The PDK used here is IHP SG13G2 with a modified .lib file: the timing, capacitance and power values were changed, while the .lef, .gds and wire RC files are unchanged. All results below are for the modified .lib, and differ from what the original PDK gives.

### config.mk
export PLATFORM = ihp-sg13g2
export DESIGN_NAME = card_dealer_flat
export DESIGN_NICKNAME = d
export VERILOG_FILES = /design/src/rtl/card_dealer_if.sv /design/src/rtl/card_dealer.sv /design/src/flat_wrapper.sv
export SDC_FILE = /design/constraint.sdc
export NUM_CORES = 1
export LEC_CHECK = 0
export ABC_AREA = 1
export BUFFER_PORTS_ARGS = -buffer_cell sg13g2_buf_1
export CORE_MARGIN = 22
export CORE_UTILIZATION = 40
export CTS_CLUSTER_DIAMETER = 60
export DETAILED_ROUTE_END_ITERATION = 10
export LIB_FILES = /design/modified/sg13g2_stdcell_typ_1p20V_25C.lib
export PLACE_DENSITY = 0.58
export RECOVER_POWER = 25
export SYNTH_ARGS = -nofsm -noshare
export SYNTH_HDL_FRONTEND = slang
export SYNTH_SLANG_ARGS = --single-unit
### constraint.sdc
create_clock -name clk -period 3.5 [get_ports clk]
set_clock_uncertainty 0.1 [all_clocks]
set_input_delay 0.875 -clock clk [delete_from_list [all_inputs] [get_ports clk]]
set_output_delay 0.875 -clock clk [all_outputs]
set_load 0.02 [all_outputs]
### src/rtl/card_dealer_if.sv
// Card type definitions shared by the dealer and the comparator, plus the
// dealer request/hand interface.
package poker_types_pkg;
  typedef enum logic [3:0] {
    TWO, THREE, FOUR, FIVE, SIX, SEVEN, EIGHT, NINE, TEN, JACK, QUEEN, KING, ACE
  } rank_t;

  typedef enum logic [1:0] {HEARTS, DIAMONDS, CLUBS, SPADES} suit_t;

  typedef struct packed {
    rank_t rank;
    suit_t suit;
  } card_t;
endpackage

interface card_dealer_if;
  import poker_types_pkg::*;

  logic        deal;
  logic        seed_valid;
  logic [15:0] seed;
  card_t [1:0] player1;
  card_t [1:0] player2;
  card_t [4:0] community;
  logic        busy;
  logic        cmp_start;
  logic        deal_done;

  modport master (
    output deal, seed_valid, seed,
    input  player1, player2, community, busy, cmp_start, deal_done
  );

  modport slave (
    input  deal, seed_valid, seed,
    output player1, player2, community, busy, cmp_start, deal_done
  );
endinterface

### src/rtl/card_dealer.sv
// Deals nine distinct cards from a 52-card deck using an LFSR with rejection
// sampling, then presents the hand and pulses cmp_start for the comparator.
module card_dealer
  import poker_types_pkg::*;
#(
  parameter logic [15:0] SEED         = 16'hACE1,
  parameter int unsigned REJECT_LIMIT = 63
) (
  input  logic          clk,
  input  logic          reset,
  card_dealer_if.slave  bus
);

  localparam int unsigned NUM_CARDS = 52;
  localparam int unsigned HAND_SIZE = 9;
  localparam int unsigned REJ_W     = (REJECT_LIMIT == 0) ? 1 : $clog2(REJECT_LIMIT + 1);
  localparam logic [REJ_W-1:0] REJ_LIM = REJ_W'(REJECT_LIMIT);
  localparam logic [REJ_W-1:0] REJ_MAX = '1;
  localparam logic [15:0] TAPS = 16'hB400;

  typedef enum logic [1:0] {IDLE, DRAW, DONE} state_t;

  state_t           state, state_nxt;
  logic [15:0]      lfsr, lfsr_nxt;
  logic [51:0]      used, used_nxt;
  logic [3:0]       slot, slot_nxt;
  logic [REJ_W-1:0] rej_cnt, rej_nxt;
  card_t [8:0]      shadow, shadow_nxt;

  logic [5:0]  cand;
  logic [5:0]  fallback;
  logic [5:0]  pick;
  logic [63:0] used_ext;
  logic        cand_ok;
  logic        accept;

  function automatic card_t idx_to_card(input logic [5:0] idx);
    card_t c;
    c.rank = rank_t'(4'(idx % 6'd13));
    c.suit = suit_t'(2'(idx / 6'd13));
    return c;
  endfunction

  // Out-of-deck candidates (52..63) read as permanently used.
  assign cand     = lfsr[5:0];
  assign used_ext = {12'hFFF, used};
  assign cand_ok  = !used_ext[cand];

  // Lowest free card index.
  always_comb begin
    fallback = '0;
    for (int i = int'(NUM_CARDS) - 1; i >= 0; i--) begin
      if (!used[6'(i)]) fallback = 6'(i);
    end
  end

  always_ff @(posedge clk) begin
    if (reset) state <= IDLE;
    else       state <= state_nxt;
  end

  always_comb begin
    state_nxt  = state;
    lfsr_nxt   = {1'b0, lfsr[15:1]} ^ (lfsr[0] ? TAPS : 16'h0000);
    used_nxt   = used;
    slot_nxt   = slot;
    rej_nxt    = rej_cnt;
    shadow_nxt = shadow;
    accept     = 1'b0;
    pick       = cand;
    unique case (state)
      IDLE: begin
        if (bus.seed_valid) lfsr_nxt = (bus.seed == 16'h0000) ? SEED : bus.seed;
        if (bus.deal) begin
          state_nxt = DRAW;
          used_nxt  = '0;
          slot_nxt  = '0;
          rej_nxt   = '0;
        end
      end
      DRAW: begin
        if (rej_cnt >= REJ_LIM) begin
          accept = 1'b1;
          pick   = fallback;
        end else if (cand_ok) begin
          accept = 1'b1;
        end else if (rej_cnt != REJ_MAX) begin
          rej_nxt = rej_cnt + 1'b1;
        end
        if (accept) begin
          used_nxt[pick]   = 1'b1;
          shadow_nxt[slot] = idx_to_card(pick);
          slot_nxt         = slot + 4'd1;
          rej_nxt          = '0;
          if (slot == 4'(HAND_SIZE - 1)) state_nxt = DONE;
        end
      end
      DONE:    state_nxt = IDLE;
      default: state_nxt = IDLE;
    endcase
  end

  always_ff @(posedge clk) begin
    if (reset) begin
      lfsr    <= SEED;
      used    <= '0;
      slot    <= '0;
      rej_cnt <= '0;
      shadow  <= '0;
    end else begin
      lfsr    <= lfsr_nxt;
      used    <= used_nxt;
      slot    <= slot_nxt;
      rej_cnt <= rej_nxt;
      shadow  <= shadow_nxt;
    end
  end

  // Hand is published on the edge that enters DONE so cards and cmp_start align.
  always_ff @(posedge clk) begin
    if (reset) begin
      bus.player1   <= '0;
      bus.player2   <= '0;
      bus.community <= '0;
      bus.busy      <= 1'b0;
      bus.cmp_start <= 1'b0;
      bus.deal_done <= 1'b0;
    end else begin
      bus.busy      <= (state_nxt != IDLE);
      bus.cmp_start <= (state_nxt == DONE);
      bus.deal_done <= (state_nxt == DONE);
      if (state == DRAW && state_nxt == DONE) begin
        bus.player1   <= {shadow_nxt[2], shadow_nxt[0]};
        bus.player2   <= {shadow_nxt[3], shadow_nxt[1]};
        bus.community <= shadow_nxt[8:4];
      end
    end
  end

endmodule

### src/flat_wrapper.sv
// flat-port wrapper written by rule: the top's interface ports become plain ports
module card_dealer_flat import poker_types_pkg::*;
#(
  parameter logic [15:0] SEED         = 16'hACE1,
  parameter int unsigned REJECT_LIMIT = 63
)
  (clk, reset, bus_deal, bus_seed_valid, bus_seed, bus_player1, bus_player2, bus_community, bus_busy, bus_cmp_start, bus_deal_done);
  card_dealer_if bus_i ();
  input  logic clk;
  input  logic reset;
  input wire logic [$bits(bus_i.deal)-1:0] bus_deal;
  input wire logic [$bits(bus_i.seed_valid)-1:0] bus_seed_valid;
  input wire logic [$bits(bus_i.seed)-1:0] bus_seed;
  output wire logic [$bits(bus_i.player1)-1:0] bus_player1;
  output wire logic [$bits(bus_i.player2)-1:0] bus_player2;
  output wire logic [$bits(bus_i.community)-1:0] bus_community;
  output wire logic [$bits(bus_i.busy)-1:0] bus_busy;
  output wire logic [$bits(bus_i.cmp_start)-1:0] bus_cmp_start;
  output wire logic [$bits(bus_i.deal_done)-1:0] bus_deal_done;
  assign bus_i.deal = bus_deal;
  assign bus_i.seed_valid = bus_seed_valid;
  assign bus_i.seed = bus_seed;
  assign bus_player1 = bus_i.player1;
  assign bus_player2 = bus_i.player2;
  assign bus_community = bus_i.community;
  assign bus_busy = bus_i.busy;
  assign bus_cmp_start = bus_i.cmp_start;
  assign bus_deal_done = bus_i.deal_done;
  card_dealer #(.SEED(SEED), .REJECT_LIMIT(REJECT_LIMIT)) u_core (.clk(clk), .reset(reset), .bus(bus_i));
endmodule
### ihp-sg13g2_excerpts/config.mk
# Some lines of ihp-sg13g2/config.mk
# A value set with ?= is a default, which the design's own settings replace.
export DONT_USE_CELLS += \
sg13g2_lgcp_1 \
sg13g2_sighold \
sg13g2_slgcp_1 \
sg13g2_dfrbp_2
export IO_PLACER_V ?= Metal2
export IO_PLACER_H ?= Metal3
export CORE_MARGIN ?= 17.5
export PLACE_DENSITY ?= 0.65
export MIN_ROUTING_LAYER    ?= Metal2
export MAX_ROUTING_LAYER    ?= Metal5
### ihp-sg13g2_excerpts/tech.lef
# Some lines of ihp-sg13g2/lef/sg13g2_tech.lef
LAYER Metal2
  TYPE ROUTING ;
  DIRECTION VERTICAL ;
  PITCH 0.48 ;
  WIDTH 0.20 ;
END Metal2
LAYER Metal3
  TYPE ROUTING ;
  DIRECTION HORIZONTAL ;
  PITCH 0.42 ;
  WIDTH 0.20 ;
END Metal3
LAYER Metal4
  TYPE ROUTING ;
  DIRECTION VERTICAL ;
  PITCH 0.48 ;
  WIDTH 0.20 ;
END Metal4
LAYER Metal5
  TYPE ROUTING ;
  DIRECTION HORIZONTAL ;
  PITCH 0.42 ;
  WIDTH 0.20 ;
END Metal5
# Some lines of ihp-sg13g2/lef/sg13g2_stdcell.lef
SITE CoreSite
  CLASS CORE ;
  SIZE 0.48 BY 3.78 ;
END CoreSite
### ihp-sg13g2_excerpts/setRC.tcl
# Some lines of ihp-sg13g2/setRC.tcl
# Resistance in kohm and capacitance in pF, per um of wire. Final timing uses extracted values instead.
set_layer_rc -layer Metal2 -resistance 2.53519E-03 -capacitance 1.69121E-04
set_layer_rc -layer Metal3 -resistance 1.54329E-03 -capacitance 1.82832E-04
set_layer_rc -layer Metal4 -resistance 6.31424E-04 -capacitance 1.66454E-04
set_layer_rc -layer Metal5 -resistance 6.84051E-04 -capacitance 8.57431E-05
set_wire_rc -signal -resistance 2.07259E-03 -capacitance 1.73072E-04
set_wire_rc -clock -resistance 2.48603E-03 -capacitance 1.44812E-04
### ihp-sg13g2_excerpts/modified/cells.lib
/* modified .lib: these are not the original PDK's values */
/* An excerpt, not the whole library; the values are the modified ones that the flow read. Cells:
   for some kinds of gate, the type with the most instances after synthesis of the first run. Some
   cells of the worst setup path after synthesis of the first run are included. Delay tables are
   given for some arcs of that path, cut to the rows and columns near its slews and loads. Further
   tables are examples, with their first few index points only. Everything else is left out. */
/* /design/modified/sg13g2_stdcell_typ_1p20V_25C.lib (modified) */
library (sg13g2_stdcell_typ_1p20V_25C) {
  delay_model : table_lookup;
  capacitive_load_unit (1,pf);
  leakage_power_unit : "1pW";
  time_unit : "1ns";
  voltage_unit : "1V";
  nom_voltage : 1.2;
  power_lut_template (POWER_7x7ds1) {
    variable_1 : input_transition_time;
    variable_2 : total_output_net_capacitance;
  }
  lu_table_template (TIMING_DELAY_7x7ds1) {
    variable_1 : input_net_transition;
    variable_2 : total_output_net_capacitance;
  }
  power_lut_template (passive_POWER_7x1ds1) {
    variable_1 : input_transition_time;
  }
  cell (sg13g2_a21oi_1) {
    area : 9.072;
    cell_leakage_power : 49.2251;
    pin (Y) {
      direction : "output";
      function : "!((A1*A2)+B1)";
      internal_power () {
        related_pin : "B1";
        rise_power (POWER_7x7ds1) {
          index_1 ("0.0186, 0.0966, 0.174");
          index_2 ("0.001, 0.0234");
          values ( \
            "0.00273393, 0.0032794", \
            "0.00266146, 0.00297601", \
            "0.0028492, 0.00288269" \
          );
        }
      }
    }
    pin (A1) {
      direction : "input";
      capacitance : 0.00241114;
    }
    pin (A2) {
      direction : "input";
      capacitance : 0.00243959;
    }
    pin (B1) {
      direction : "input";
      capacitance : 0.00230263;
    }
  }
  cell (sg13g2_a21oi_2) {
    area : 14.5152;
    pin (Y) {
      direction : "output";
      function : "!((A1*A2)+B1)";
      timing () {
        related_pin : "A2";
        timing_sense : negative_unate;
        timing_type : combinational;
        cell_rise (TIMING_DELAY_7x7ds1) {
          index_1 ("0.0186, 0.0966");
          index_2 ("0.001, 0.0468, 0.078");
          values ( \
            "0.0402864, 0.146721, 0.218082", \
            "0.0620534, 0.172896, 0.244357" \
          );
        }
      }
    }
    pin (A1) {
      direction : "input";
      capacitance : 0.00465043;
    }
    pin (A2) {
      direction : "input";
      capacitance : 0.00486422;
    }
    pin (B1) {
      direction : "input";
      capacitance : 0.00451209;
    }
  }
  cell (sg13g2_and2_1) {
    area : 9.072;
    cell_leakage_power : 99.0792;
    pin (X) {
      direction : "output";
      function : "(A*B)";
      timing () {
        related_pin : "A";
        timing_sense : positive_unate;
        timing_type : combinational;
        cell_rise (TIMING_DELAY_7x7ds1) {
          index_1 ("0.0186, 0.0966, 0.174");
          index_2 ("0.001, 0.0234, 0.039");
          values ( \
            "0.0636456, 0.129679, 0.171634", \
            "0.0945477, 0.161515, 0.203397", \
            "0.114827, 0.182587, 0.224686" \
          );
        }
      }
    }
    pin (A) {
      direction : "input";
      capacitance : 0.00233916;
    }
    pin (B) {
      direction : "input";
      capacitance : 0.00233323;
    }
  }
  cell (sg13g2_buf_1) {
    area : 7.2576;
    cell_leakage_power : 66.1902;
    pin (X) {
      direction : "output";
      function : "A";
    }
    pin (A) {
      direction : "input";
      capacitance : 0.00224076;
    }
  }
  cell (sg13g2_buf_8) {
    area : 23.5872;
    pin (X) {
      direction : "output";
      function : "A";
      timing () {
        related_pin : "A";
        timing_sense : positive_unate;
        timing_type : combinational;
        cell_fall (TIMING_DELAY_7x7ds1) {
          index_1 ("0.0186, 0.0966");
          index_2 ("0.001, 0.1872, 0.312");
          values ( \
            "0.044759, 0.0912946, 0.116654", \
            "0.0711406, 0.118535, 0.143938" \
          );
        }
      }
    }
    pin (A) {
      direction : "input";
      capacitance : 0.00848012;
    }
  }
  cell (sg13g2_dfrbpq_1) {
    area : 48.9888;
    cell_leakage_power : 188.891;
    pin (Q) {
      direction : "output";
      function : "IQ";
      timing () {
        related_pin : "CLK";
        timing_sense : non_unate;
        timing_type : rising_edge;
        cell_rise (TIMING_DELAY_7x7ds1) {
          index_1 ("0.0186, 0.0966");
          index_2 ("0.001, 0.0234");
          values ( \
            "0.126613, 0.17946", \
            "0.157045, 0.210359" \
          );
        }
      }
    }
    pin (CLK) {
      direction : "input";
      capacitance : 0.00240962;
      internal_power () {
        rise_power (passive_POWER_7x1ds1) {
          index_1 ("0.0186, 0.0966");
          values ( \
            "0.0150236, 0.0144983" \
          );
        }
      }
    }
    pin (D) {
      direction : "input";
      capacitance : 0.00123507;
    }
    pin (RESET_B) {
      direction : "input";
      capacitance : 0.00442539;
    }
    ff (IQ,IQN) {
      clear : "RESET_B'";
      clocked_on : "CLK";
      next_state : "D";
    }
  }
  cell (sg13g2_inv_1) {
    area : 5.4432;
    cell_leakage_power : 37.1719;
    pin (Y) {
      direction : "output";
      function : "!(A)";
      timing () {
        related_pin : "A";
        timing_sense : negative_unate;
        timing_type : combinational;
        cell_fall (TIMING_DELAY_7x7ds1) {
          index_1 ("0.0186, 0.0966");
          index_2 ("0.001, 0.0234");
          values ( \
            "0.0206792, 0.0750341", \
            "0.0412716, 0.122564" \
          );
        }
      }
    }
    pin (A) {
      direction : "input";
      capacitance : 0.00338359;
    }
  }
  cell (sg13g2_nand2_1) {
    area : 7.2576;
    cell_leakage_power : 44.6851;
    pin (Y) {
      direction : "output";
      function : "!(A*B)";
    }
    pin (A) {
      direction : "input";
      capacitance : 0.00227988;
    }
    pin (B) {
      direction : "input";
      capacitance : 0.00235271;
    }
  }
  cell (sg13g2_nand2_2) {
    area : 10.8864;
    pin (Y) {
      direction : "output";
      function : "!(A*B)";
      timing () {
        related_pin : "B";
        timing_sense : negative_unate;
        timing_type : combinational;
        cell_fall (TIMING_DELAY_7x7ds1) {
          index_1 ("0.0186, 0.0966");
          index_2 ("0.001, 0.0468, 0.078");
          values ( \
            "0.0285088, 0.113207, 0.169725", \
            "0.0487522, 0.14463, 0.201757" \
          );
        }
      }
    }
    pin (A) {
      direction : "input";
      capacitance : 0.00441738;
    }
    pin (B) {
      direction : "input";
      capacitance : 0.00451337;
    }
  }
  cell (sg13g2_nor2_1) {
    area : 7.2576;
    cell_leakage_power : 58.8757;
    pin (Y) {
      direction : "output";
      function : "!(A+B)";
    }
    pin (A) {
      direction : "input";
      capacitance : 0.00310149;
    }
    pin (B) {
      direction : "input";
      capacitance : 0.00297744;
    }
  }
  cell (sg13g2_nor2_2) {
    area : 10.8864;
    pin (Y) {
      direction : "output";
      function : "!(A+B)";
      timing () {
        related_pin : "B";
        timing_sense : negative_unate;
        timing_type : combinational;
        cell_rise (TIMING_DELAY_7x7ds1) {
          index_1 ("0.0186, 0.0966");
          index_2 ("0.001, 0.0234");
          values ( \
            "0.0273336, 0.0873991", \
            "0.0453947, 0.117253" \
          );
        }
      }
    }
    pin (A) {
      direction : "input";
      capacitance : 0.00591939;
    }
    pin (B) {
      direction : "input";
      capacitance : 0.00571641;
    }
  }
  cell (sg13g2_o21ai_1) {
    area : 9.072;
    cell_leakage_power : 82.316;
    pin (Y) {
      direction : "output";
      function : "!((A1+A2)*B1)";
      timing () {
        related_pin : "A2";
        timing_sense : negative_unate;
        timing_type : combinational;
        cell_rise (TIMING_DELAY_7x7ds1) {
          index_1 ("0.0186, 0.0966");
          index_2 ("0.001, 0.0234");
          values ( \
            "0.0345054, 0.127655", \
            "0.0518595, 0.148675" \
          );
        }
      }
      internal_power () {
        related_pin : "B1";
        rise_power (POWER_7x7ds1) {
          index_1 ("0.0186, 0.0966, 0.174");
          index_2 ("0.001, 0.0234");
          values ( \
            "0.00165709, 0.00215961", \
            "0.00150703, 0.00192866", \
            "0.00165211, 0.00178712" \
          );
        }
      }
    }
    pin (A1) {
      direction : "input";
      capacitance : 0.00313554;
    }
    pin (A2) {
      direction : "input";
      capacitance : 0.00310676;
    }
    pin (B1) {
      direction : "input";
      capacitance : 0.00298496;
    }
  }
  cell (sg13g2_tiehi) {
    area : 7.2576;
    cell_leakage_power : 23.8071;
    pin (L_HI) {
      direction : "output";
      function : "1";
    }
  }
  cell (sg13g2_xnor2_1) {
    area : 14.5152;
    cell_leakage_power : 83.7498;
    pin (Y) {
      direction : "output";
      function : "!(A^B)";
      timing () {
        related_pin : "B";
        timing_sense : non_unate;
        timing_type : combinational;
        cell_rise (TIMING_DELAY_7x7ds1) {
          index_1 ("0.0186, 0.0966, 0.174");
          index_2 ("0.001, 0.0234");
          values ( \
            "0.0476114, 0.182012", \
            "0.0761935, 0.218385", \
            "0.094119, 0.253002" \
          );
        }
      }
    }
    pin (A) {
      direction : "input";
      capacitance : 0.00590288;
    }
    pin (B) {
      direction : "input";
      capacitance : 0.00534273;
    }
  }
}
Results with the modified .lib:
# Cells and area after synthesis of the first run, for the excerpt's cell types
# synth_cells_by_type
cell	count	area_um2
o21ai_1	184	1669.2
dfrbpq_1	183	8965.0
a21oi_1	151	1369.9
nand2_1	136	987.0
nor2_1	114	827.4
inv_1	106	577.0
buf_1	55	399.2
nand2_2	7	76.2
xnor2_1	5	72.6
nor2_2	4	43.5
and2_1	2	18.1
buf_8	1	23.6
a21oi_2	1	14.5
tiehi	1	7.3
other types (16)	84	841.8
all cells	1034	15892.2

# Cell delays on the worst setup path before layout of the first run
# Ideal clock, no wire load.
# synth_launch
path_kind	reg2reg
launch_clk_at_ns	0.0000
# synth_arcs
cell	pins	edge_in_out	input_transition_ns	load_pF	cell_delay_ns	t_out_ns
dfrbpq_1	CLK to Q	rise to rise	0.0000	0.0089	0.1381	0.1381
nand2_2	B to Y	rise to fall	0.0386	0.0101	0.0511	0.1892
nor2_2	B to Y	fall to rise	0.0382	0.0079	0.0514	0.2406
nand2_2	A to Y	rise to fall	0.0473	0.0102	0.0487	0.2892
nor2b_2	A to Y	fall to rise	0.0402	0.0096	0.0551	0.3443
nand2_2	A to Y	rise to fall	0.0533	0.0035	0.0366	0.3810
buf_4	A to X	fall to fall	0.0254	0.0234	0.0577	0.4386
nor3_2	C to Y	fall to rise	0.0233	0.0069	0.0657	0.5043
nand2_2	A to Y	rise to fall	0.0714	0.0090	0.0525	0.5568
nor2b_2	A to Y	fall to rise	0.0407	0.0070	0.0483	0.6051
nand2b_2	B to Y	rise to fall	0.0444	0.0029	0.0331	0.6382
o21ai_1	B1 to Y	fall to rise	0.0230	0.0154	0.0460	0.6843
[... 3 more ...]	--	--	--	--	--	--
o21ai_1	A2 to Y	fall to rise	0.0262	0.0127	0.0849	0.9094
inv_1	A to Y	rise to fall	0.0945	0.0048	0.0544	0.9638
a21oi_2	A2 to Y	fall to rise	0.0369	0.0077	0.0610	1.0248
nor2_2	B to Y	rise to fall	0.0475	0.0117	0.0384	1.0632
buf_8	A to X	fall to fall	0.0331	0.0289	0.0566	1.1198
nor2_2	B to Y	fall to rise	0.0190	0.0054	0.0392	1.1590
xnor2_1	B to Y	rise to rise	0.0388	0.0152	0.1415	1.3004
nor2_2	A to Y	rise to fall	0.1582	0.0077	0.0672	1.3676
o21ai_1	A1 to Y	fall to rise	0.0431	0.0088	0.0770	1.4446
xor2_1	B to X	rise to rise	0.0726	0.0307	0.2712	1.7159
nand2_2	A to Y	rise to fall	0.2849	0.0024	0.0657	1.7816
a21oi_1	A1 to Y	fall to rise	0.0505	0.0012	0.0465	1.8280
# synth_capture
arrival_ns	1.8280
t_required_ns	3.3022
setup_slack_ns	1.4742

Results with the modified .lib:
==> qor.txt, run 1 <==
Die ar.: 59200 um2
Top Usage Layer GRT: Metal2
max_cap viols: 0
Crit path buffers/inverters: 4
tap cells: 0
outcome: finished, violations left
Top delay family on crit path: simple AND/OR/NAND/NOR gates
Worst Hold Class: register to register
Seq. cell area: 8960 um2
pins over their fanout limit: 1
number of port buffers: 76
Worst path most repeated cell: nand2_2
Post-CTS Repair Setup Buffers: 0
Util after Layout: 49.4%
Max FO, Critical Path: 8
Post-DRT Antenna Nets: 0
clock buffer depth: 3
Starting DRT DRC Count: 364
Synth Instances: 1034
Pleak: 558 nW
worst r2r path cells: 26
Mapped Area: 15900 um2
minimum clock period: 2.47 ns
Via Count: 7372
CTS clock-pin slew for the worst setup and hold paths: 0.02 ns
Max-slew headroom: 81.6%
CORE AREA: 39200 um2
Clock Latency Late Sink: 0.25 ns
Final Power: 0.00611 W
Least-Margin Pin Slew: 0.462 ns
Core Rows: 52
period utilization: 70.6%
Startpoint Class: register
largest net degree at the start of global routing: 17
post_cts resized: 0
multi-input logic area: 5900 um2
ant diodes: 0
placed inst area: 17800 um2
RSZ-0062 raised after global routing: no
vias in the first global route: 7579
GR Metal2 Demand/Resource: 18.0%
Remaining DRCs: 0
r2r endpoint: u_core.bus.community[8]
sum of negative setup slack: 0 ns
CTS buffer count: 49
Root Driver: buf_8
Post-CTS Hold Fix Bufs: 0
Required @ worst endpoint: 3.55 ns
Metal4 Use GR: 0%
Worst Setup End Kind: register
Yosys cell types: 30
fillcell total: 2344
initial core utilization: 40.6%
Die Width: 243 um
reg-to-reg setup timing slack: 1.03 ns
register bit total from synthesis: 183
final hold vios: 0
sequential share of the synthesized area: 56.4%
critical path's largest stage delay: 0.18 ns
fmax: 405 MHz
# setup viols final: 0
Hold Crit Depth: 2
Post-Route WL: 32.7 mm
worst vdd ir: 2.83 mV
Worst Hold End: u_core.lfsr[8]
HP Start: u_core.lfsr[9]
Pre-antenna DRT Iters: 4
Synth warnings: 1
CTS sink cnt: 183
Nets: 1367
H-Tree Depth: 5
mean area per synthesized cell: 15.4 um2
first-pass GRT wire length: 51.3 mm
Max Slew Vio Count: 0
initial antenna violation count: 0
total grt overflow: 0
routability cong.: 0.503
Metal3 Use GR: 12.7%
cell area after layout: 19400 um2
vias per cell: 5.44
wire per inst: 24.1 um
Critical Path AT: 2.52 ns
dpl hpwl: 25.0 mm
critical path class: register to register
area delta synth->final: 21.8%
Crit Reg-Reg Startpoint: u_core.rej_cnt[1]
I/O pin count: 77
share of cells above drive strength 1: 5.54%
Pwr Density: 316 nW/um2
CP max stage cell: a21oi_1
CTS tree: built
Chip Height: 243 um
total track usage: 7.53%
failing checks: fanout limit
## worst min-delay path: cells and delay by family (launching register included)
kind / cells / cell delay [ns]
DFF: 1 / 0.13
buffers and inverters: 1 / 0.03
AOI/OAI and AO/OA: 1 / 0.03
## cell type report
| type | count | area share (%) |
|---|---|---|
| timing repair buffer | 137 | 5.14 |
| clock buffer | 58 | 8.19 |
| sequential | 183 | 46.3 |
| tie | 183 | 6.86 |
| inverter | 107 | 3.02 |
| multi-input combinational | 686 | 30.5 |
## per-layer routing
layer | wire (um) | up-vias
Metal1 | - | 3989
Metal2 | 17000 | 3280
Metal3 | 15100 | 101
Metal4 | 584 | 2
Metal5 | 21 | -
## power by group
group          total (W)  switching (W)  internal (W)
sequential       0.00393      0.0000136       0.00392
clock            0.00192       0.000642       0.00127
combinational   0.000267       0.000204     0.0000624
## cell families after synthesis
kind of cell	after synthesis	share of synthesized area [%]
compound gates	340	19.5
simple gates	338	16.9
flops	183	56.4
buf+inv	164	6.43
xor+xnor	8	0.731
other cells	1	0.0457
## registers in the layout (all words and copies together), names as in the netlist
signal / flops
u_core.shadow: 48
u_core.bus.busy: 1
u_core.state: 1
u_core.bus.cmp_start: 1
u_core.bus.player2: 12
u_core.rej_cnt: 6
u_core.lfsr: 16
u_core.bus.player1: 12
u_core.slot: 4
u_core.used: 52
u_core.bus.community: 30
## cell usage after synthesis, drive strengths merged
cell type / count / share of area, %
nand2: 143 / 6.7
nor2b: 11 / 0.67
a21oi: 152 / 8.7
buf: 57 / 2.8
nand3b: 3 / 0.24
tiehi: 1 / 0.046
and4: 1 / 0.091
and2: 2 / 0.11
nand3: 13 / 0.74
nor2: 118 / 5.5
o21ai: 184 / 11
dfrbpq: 183 / 56
nand4: 4 / 0.27
nor4: 4 / 0.27
nor3: 8 / 0.50
xor2: 3 / 0.27
nand2b: 31 / 1.8
xnor2: 5 / 0.46
inv: 107 / 3.7
a21o: 1 / 0.080
a22oi: 3 / 0.20
## cells in the final DEF, fill, tap and decap left out, types with 16 or more instances in the layout
cell type  instances
inv_1            106
dfrbpq_1         183
nand2_1          136
nor2_1           114
tiehi            183
nand2b_1          30
a21oi_1          151
buf_1            137
o21ai_1          184
buf_8             33
buf_16            16
## how the worst max path moves through the flow
stage,start,end,slack (ns),depth (start not counted)
final,u_core.rej_cnt[1],u_core.bus.community[8],1.03,26
after global routing,u_core.rej_cnt[1],u_core.shadow[20],0.77,28
after CTS,u_core.rej_cnt[1],u_core.shadow[20],1.05,26
after detailed placement,u_core.rej_cnt[1],u_core.bus.community[8],1.07,26
after global placement,u_core.rej_cnt[1],u_core.bus.community[2],1.15,26
after floorplan,u_core.rej_cnt[1],u_core.bus.community[28],1.47,26
## through the flow
step / worst slack, ns / cells / hold WS [ns]
floorplan: 1.47 / 1216 / 0.106
global placement: 1.15 / 1296 / 0.115
detailed placement: 1.07 / 1296 / 0.115
CTS: 1.05 / 1354 / 0.120
global route: 0.773 / 1354 / 0.131
finish: 1.03 / 1354 / 0.117
Power figures use the tool's default switching activity.
==> run 2, diff against run 1 <==
--- a/config.mk
+++ b/config.mk
@@ -12,7 +12,7 @@
 export CTS_CLUSTER_DIAMETER = 60
 export DETAILED_ROUTE_END_ITERATION = 10
 export LIB_FILES = /design/modified/sg13g2_stdcell_typ_1p20V_25C.lib
-export PLACE_DENSITY = 0.58
+export PLACE_DENSITY = 0.6
 export RECOVER_POWER = 25
 export SYNTH_ARGS = -nofsm -noshare
 export SYNTH_HDL_FRONTEND = slang
==> constraint.sdc (replaced) <==
create_clock -name clk -period 2.26 [get_ports clk]
set_clock_uncertainty 0.1 [all_clocks]
set_input_delay 0.565 -clock clk [delete_from_list [all_inputs] [get_ports clk]]
set_output_delay 0.565 -clock clk [all_outputs]
set_load 0.02 [all_outputs]
Results with the modified .lib:
==> run 2 against run 1 <==
Net effect: the flow still finishes with violations (fanout limit); worst hold slack better by 0.0050 ns; maximum frequency is 11% higher; clock power is 54% higher; first-iteration DRC count is 23% lower; critical path depth is 1 higher; non-clock buffer count is 76 higher; cell count is 5.6% higher; die area stayed put; critical endpoint is now u_core.bus.community[10].
==> qor.txt, run 2 (synthesized netlist as in run 1, its figures left out) <==
outcome: finished, violations left
failing checks: fanout limit
Required @ worst endpoint: 2.31 ns
Remaining DRCs: 0
CTS tree: built
cell area after layout: 20000 um2
# setup viols final: 0
routability cong.: 0.501
Regs by FF count: u_core.used: 52 flops, u_core.shadow: 48 flops, u_core.bus.community: 30 flops
Metal4 Use GR: 0%
wire per inst: 22.7 um
critical path's largest stage delay: 0.17 ns
largest net degree at the start of global routing: 17
total track usage: 7.32%
Max-slew headroom: 90.5%
fmax: 450 MHz
Top Usage Layer GRT: Metal2
initial antenna violation count: 0
Critical Path AT: 2.27 ns
Util after Layout: 51.1%
Switching Fraction: 14.0%
worst vdd ir: 7.02 mV
Startpoint Class: register
H-Tree Depth: 5
Comb pwr share: 5.4%
Root Driver: buf_8
P_sw: 0.00133 W
pre-CTS setup slack: 0.0461 ns
Die Width: 243 um
pins over their fanout limit: 1
Die ar.: 59200 um2
Clock Latency Late Sink: 0.25 ns
Via Count: 7616
internal power: 0.00821 W
Pre-antenna DRT Iters: 4
Pwr Density: 477 nW/um2
Crit path buffers/inverters: 5
Starting DRT DRC Count: 281
critical path class: register to register
RSZ-0062 raised after global routing: yes
commonest non-fill, non-tap cell in the layout: buf_1
number of port buffers: 76
fillcell total: 2353
Core Rows: 52
Top delay family on crit path: simple AND/OR/NAND/NOR gates
CORE AREA: 39200 um2
placed inst area: 18100 um2
Post-DRT Antenna Nets: 0
number of flip-flops in the largest register: 52
multi-input logic area: 5930 um2
Pleak: 545 nW
CP max stage cell: xnor2_1
CTS clock-pin slew for the worst setup and hold paths: 0.02 ns
GR Metal2 Demand/Resource: 18.0%
Reg power frac: 63.8%
Seq. cell area: 8970 um2
initial core utilization: 40.6%
Hold Worst Slack: 0.122 ns
Final Power: 0.00954 W
first-pass GRT wire length: 50.3 mm
minimum clock period: 2.22 ns
DR WL Metal3: 14.5 mm
CTS buffer count: 49
area delta synth->final: 25.9%
tap cells: 0
Least-Margin Pin Slew: 0.237 ns
vias per cell: 5.33
period utilization: 98.3%
max_cap viols: 0
Post-Route WL: 32.5 mm
Worst Hold Class: register to register
Clock Power Share: 30.9%
Metal2 WL: 17.4 mm
Final WS setup: 0.0382 ns
dpl hpwl: 24.6 mm
Nets: 1443
Reg with most FFs: u_core.used
share of cells above drive strength 1: 6.50%
Metal3 Use GR: 12.0%
clock buffer depth: 3
total grt overflow: 0
commonest cells after routing, fill and taps aside: buf_1 (204), o21ai_1 (184), tiehi (183)
Worst Setup End Kind: register
Worst path most repeated cell: nand2_2
vias in the first global route: 7808
final hold vios: 0
wire length on Metal4: 550 um
Max FO, Critical Path: 5
ant diodes: 0
Chip Height: 243 um
CTS sink cnt: 183
I/O pin count: 77
Max Slew Vio Count: 0
## run 2: changes by cell type in the layout (fill, tap and decap cells not counted), moves of 2 or more
cell	previous run	this run
a21oi_1	151	148
a21oi_2	1	4
buf_1	137	204
buf_2	9	14
buf_8	33	36
dfrbpq_1	183	181
dfrbpq_2	0	2
nand2_1	136	133
nand2_2	7	10
## run 2: metal layers
layer | share of wire, % | up-vias
Metal1 | - | 4140
Metal2 | 54 | 3360
Metal3 | 45 | 116
Metal4 | 1.7 | 0
Metal5 | 0 | -
## run 2: timing repair
action | 4_1_cts | 5_1_grt
hold buffers | 0 | 0
setup endpoints to repair | 0 | 78
setup buffers | 0 | 37
hold endpoints to repair | 0 | 0
gates resized for setup | 0 | 19
## run 2: path summary, 6_finish.rpt
kind                                   startpoint                       end  slack, ns  cells after the start
worst max register to register  u_core.rej_cnt[0]  u_core.bus.community[10]       0.04                     27
worst min-delay path              u_core.lfsr[15]           u_core.lfsr[14]       0.12                      2
worst min register to register    u_core.lfsr[15]           u_core.lfsr[14]       0.12                      2
worst max-delay path            u_core.rej_cnt[0]  u_core.bus.community[10]       0.04                     27
## run 2: power by group through the flow
stage	Combinational, W	Sequential (W)	Clock (W)
floorplan	0.000278	0.00611	0
global placement	0.000419	0.00612	0
detailed placement	0.000426	0.00612	0
CTS	0.000428	0.00609	0.00299
global route	0.000580	0.00609	0.00311
finish	0.000511	0.00609	0.00295
## run 2: layout make-up
cell class / instances / share of cell area (%)
Multi-Input combinational cell: 686 / 29.6
Tie cell: 183 / 6.64
Sequential cell: 183 / 44.8
Timing Repair Buffer: 213 / 8.05
Inverter: 107 / 2.92
Clock buffer: 58 / 7.93
## run 2: per-stage QoR
step	TNS (ns)	std cells
after floorplan	0	1216
after global placement	0	1335
after detailed placement	0	1335
after CTS	0	1393
after global routing	-5.07	1430
final	0	1430
## run 2: worst register-to-register path, delay by kind of cell (launching register included)
family	cells	stage delay, ns
AND/OR/NAND/NOR	14	0.83
AO/OA/AOI/OAI	6	0.45
XOR/XNOR	2	0.31
buffers and inverters	5	0.30
flip-flops	1	0.15
==> run 3, diff against run 2 <==
--- a/config.mk
+++ b/config.mk
@@ -5,7 +5,7 @@
 export SDC_FILE = /design/constraint.sdc
 export NUM_CORES = 1
 export LEC_CHECK = 0
-export ABC_AREA = 1
+export ABC_AREA = 0
 export BUFFER_PORTS_ARGS = -buffer_cell sg13g2_buf_1
 export CORE_MARGIN = 22
 export CORE_UTILIZATION = 40
Results with the modified .lib:
==> run 3 against run 2 <==
Net effect: synthesized area grew 6.8%; sequential share of layout area shrank 0.42 points; largest power group unchanged; first-iteration DRC count grew 24%; clock power is essentially flat; cell count shrank 6.1%; global-route usage grew 0.22 points; total power shrank 1.1%; synthesized cell count grew 0.29%; the run still ends with fanout limit unresolved; register-to-register slack gained 0.20 ns.
==> qor.txt, run 3 <==
final hold vios: 0
number of flip-flops in the largest register: 52
sum of negative setup slack: 0 ns
clock buffer depth: 3
most common cell in the netlist: dfrbpq_1
pins over their fanout limit: 1
total grt overflow: 0
Die ar.: 62500 um2
CTS sink cnt: 183
commonest cells after routing, fill and taps aside: dfrbpq_1 (183), tiehi (183), nand2_1 (169)
I/O pin count: 77
CORE AREA: 41900 um2
area leader, netlist: dfrbpq_1
largest net degree at the start of global routing: 17
CTS tree: built
Area contributors post-synth: dfrbpq_1 (53%), a21oi_1 (7.9%), nand2_1 (7.2%)
minimum clock period: 2.02 ns
CP max stage cell: dfrbpq_1
critical path class: register to register
Critical Path End: u_core.bus.community[6]
Mapped Area: 17000 um2
critical path depth: 12
Main synth FF type: dfrbpq_1
register bit total from synthesis: 183
Remaining DRCs: 0
fmax: 495 MHz
Critical Path AT: 2.07 ns
DR WL Metal3: 16.1 mm
Worst Setup End Kind: register
Starting DRT DRC Count: 349
Crit path buffers/inverters: 3
Clock Latency Late Sink: 0.26 ns
CTS clock-pin slew for the worst setup and hold paths: 0.02 ns
Post-DRT Antenna Nets: 0
max_cap viols: 0
Die Width: 250 um
Synth Instances: 1037
mean area per synthesized cell: 16.4 um2
Crit Reg-Reg Startpoint: u_core.lfsr[0]
Post-CTS Hold Fix Bufs: 0
Worst Hold Class: register to register
cell area after layout: 20200 um2
Pleak: 613 nW
total track usage: 7.54%
routability cong.: 0.494
outcome: finished, violations left
Via Count: 7748
post_cts resized: 0
Metal2 WL: 17.8 mm
Least-Margin Pin Slew: 0.355 ns
Root Driver: buf_8
area delta synth->final: 18.9%
reg-to-reg setup timing slack: 0.24 ns
# setup viols final: 0
vias per cell: 5.77
ant diodes: 0
initial core utilization: 40.5%
worst vdd ir: 8.91 mV
initial antenna violation count: 0
top-area cell type share of the netlist area: 52.8%
Core Rows: 54
Regs by FF count: u_core.used: 52 flops, u_core.shadow: 48 flops, u_core.bus.community: 30 flops
tap cells: 0
period utilization: 89.3%
number of port buffers: 76
Synth warnings: 1
Max Slew Vio Count: 0
Max FO, Critical Path: 8
first-pass GRT wire length: 54.9 mm
Nets: 1356
crit path from: u_core.lfsr[0]
CTS buffer count: 49
Startpoint Class: register
vias in the first global route: 8243
share of cells above drive strength 1: 6.63%
Max-slew headroom: 85.9%
Post-synth top cells: dfrbpq_1 (183), nand2_1 (169), a21oi_1 (147)
worst-path cell chain: buf_2, mux4_1, mux2_1, a22oi_1, nand4_1, nand2_2, nand2_2, nor2_1, buf_2, buf_1, nand2_1, a21oi_1
worst r2r path cells: 12
wire per inst: 26.0 um
Top delay family on crit path: simple AND/OR/NAND/NOR gates
wire length on Metal4: 1.04 mm
Post-Route WL: 34.9 mm
dpl hpwl: 26.6 mm
failing checks: fanout limit
Pwr Density: 468 nW/um2
H-Tree Depth: 5
placed inst area: 18600 um2
Chip Height: 250 um
critical path's largest stage delay: 0.27 ns
r2r endpoint: u_core.bus.community[6]
Post-CTS Repair Setup Buffers: 0
sequential share of the synthesized area: 52.8%
Pre-antenna DRT Iters: 4
RSZ-0062 raised after global routing: no
Yosys cell types: 39
Required @ worst endpoint: 2.31 ns
Reg with most FFs: u_core.used
[run 3: changes by cell type after synthesis, sizes merged, moves of 19 or more]
cell / before / now
inv: 107 / 20
o21ai: 184 / 107
nand2: 143 / 173
nor2: 118 / 98
and2: 2 / 22
buf: 57 / 101
nand4: 4 / 23
[run 3: power by group]
group	switching, W	internal, W
logic	0.000261	0.000149
clock network	0.000988	0.00197
registers	0.0000241	0.00605
[run 3: cell families (layout without fill, tap and decap cells)]
kind of cell           after synthesis  count (layout)  synth area share, %
AO/OA/AOI/OAI                      278             278                 15.3
XOR/XNOR                             4               4                0.342
buffers and inverters              121             245                 6.09
flip-flops                         183             183                 52.8
multiplexers                        24              24                 4.09
other                                1             183               0.0428
AND/OR/NAND/NOR                    426             426                 21.3
[run 3: tightest hold or removal path: stages, from the launching register on]
cell      delay, ns
dfrbpq_1       0.13
nand2_1        0.03
o21ai_1        0.02
[run 3: how the worst min path moves through the flow]
stage | start | end | slack (ns) | cells after the start
after global placement | u_core.used[44] | u_core.used[44] | 0.11 | 2
after detailed placement | u_core.used[51] | u_core.used[51] | 0.11 | 2
final | u_core.used[44] | u_core.used[44] | 0.11 | 2
after CTS | u_core.shadow[32] | u_core.shadow[32] | 0.11 | 2
after global routing | u_core.used[44] | u_core.used[44] | 0.12 | 2
after floorplan | u_core.used[43] | u_core.used[43] | 0.1 | 2
[run 3: layout make-up]
| type | instances | area, um2 |
|---|---|---|
| Clock buffer | 58 | 1590 |
| Fill cell | 2483 | 21700 |
| Inverter | 20 | 109 |
| Multi-Input combinational cell | 732 | 6970 |
| Sequential cell | 183 | 8960 |
| Tie cell | 183 | 1330 |
| Timing Repair Buffer | 167 | 1230 |
[run 3: through the flow]
step	cells	util (%)	total power, W	hold WS, ns	setup WS (ns)
2_1_floorplan	1219	-	0.00641	0.0977	0.840
3_5_place_dp	1285	44.4	0.00651	0.109	0.245
3_3_place_gp	1285	44.4	0.00651	0.107	0.341
5_1_grt	1343	48.1	0.00968	0.122	0.0710
4_1_cts	1343	48.1	0.00948	0.115	0.246
6_report	1343	48.1	0.00944	0.111	0.241
[run 3: routing by layer]
metal   vias to the layer above  share of wire, %  track usage [%]
Metal3                      133                46             12.4
Metal1                     4126                 -                -
Metal2                     3487                51             18.2
Metal4                        2               3.0            0.254
Metal5                        -             0.011                0
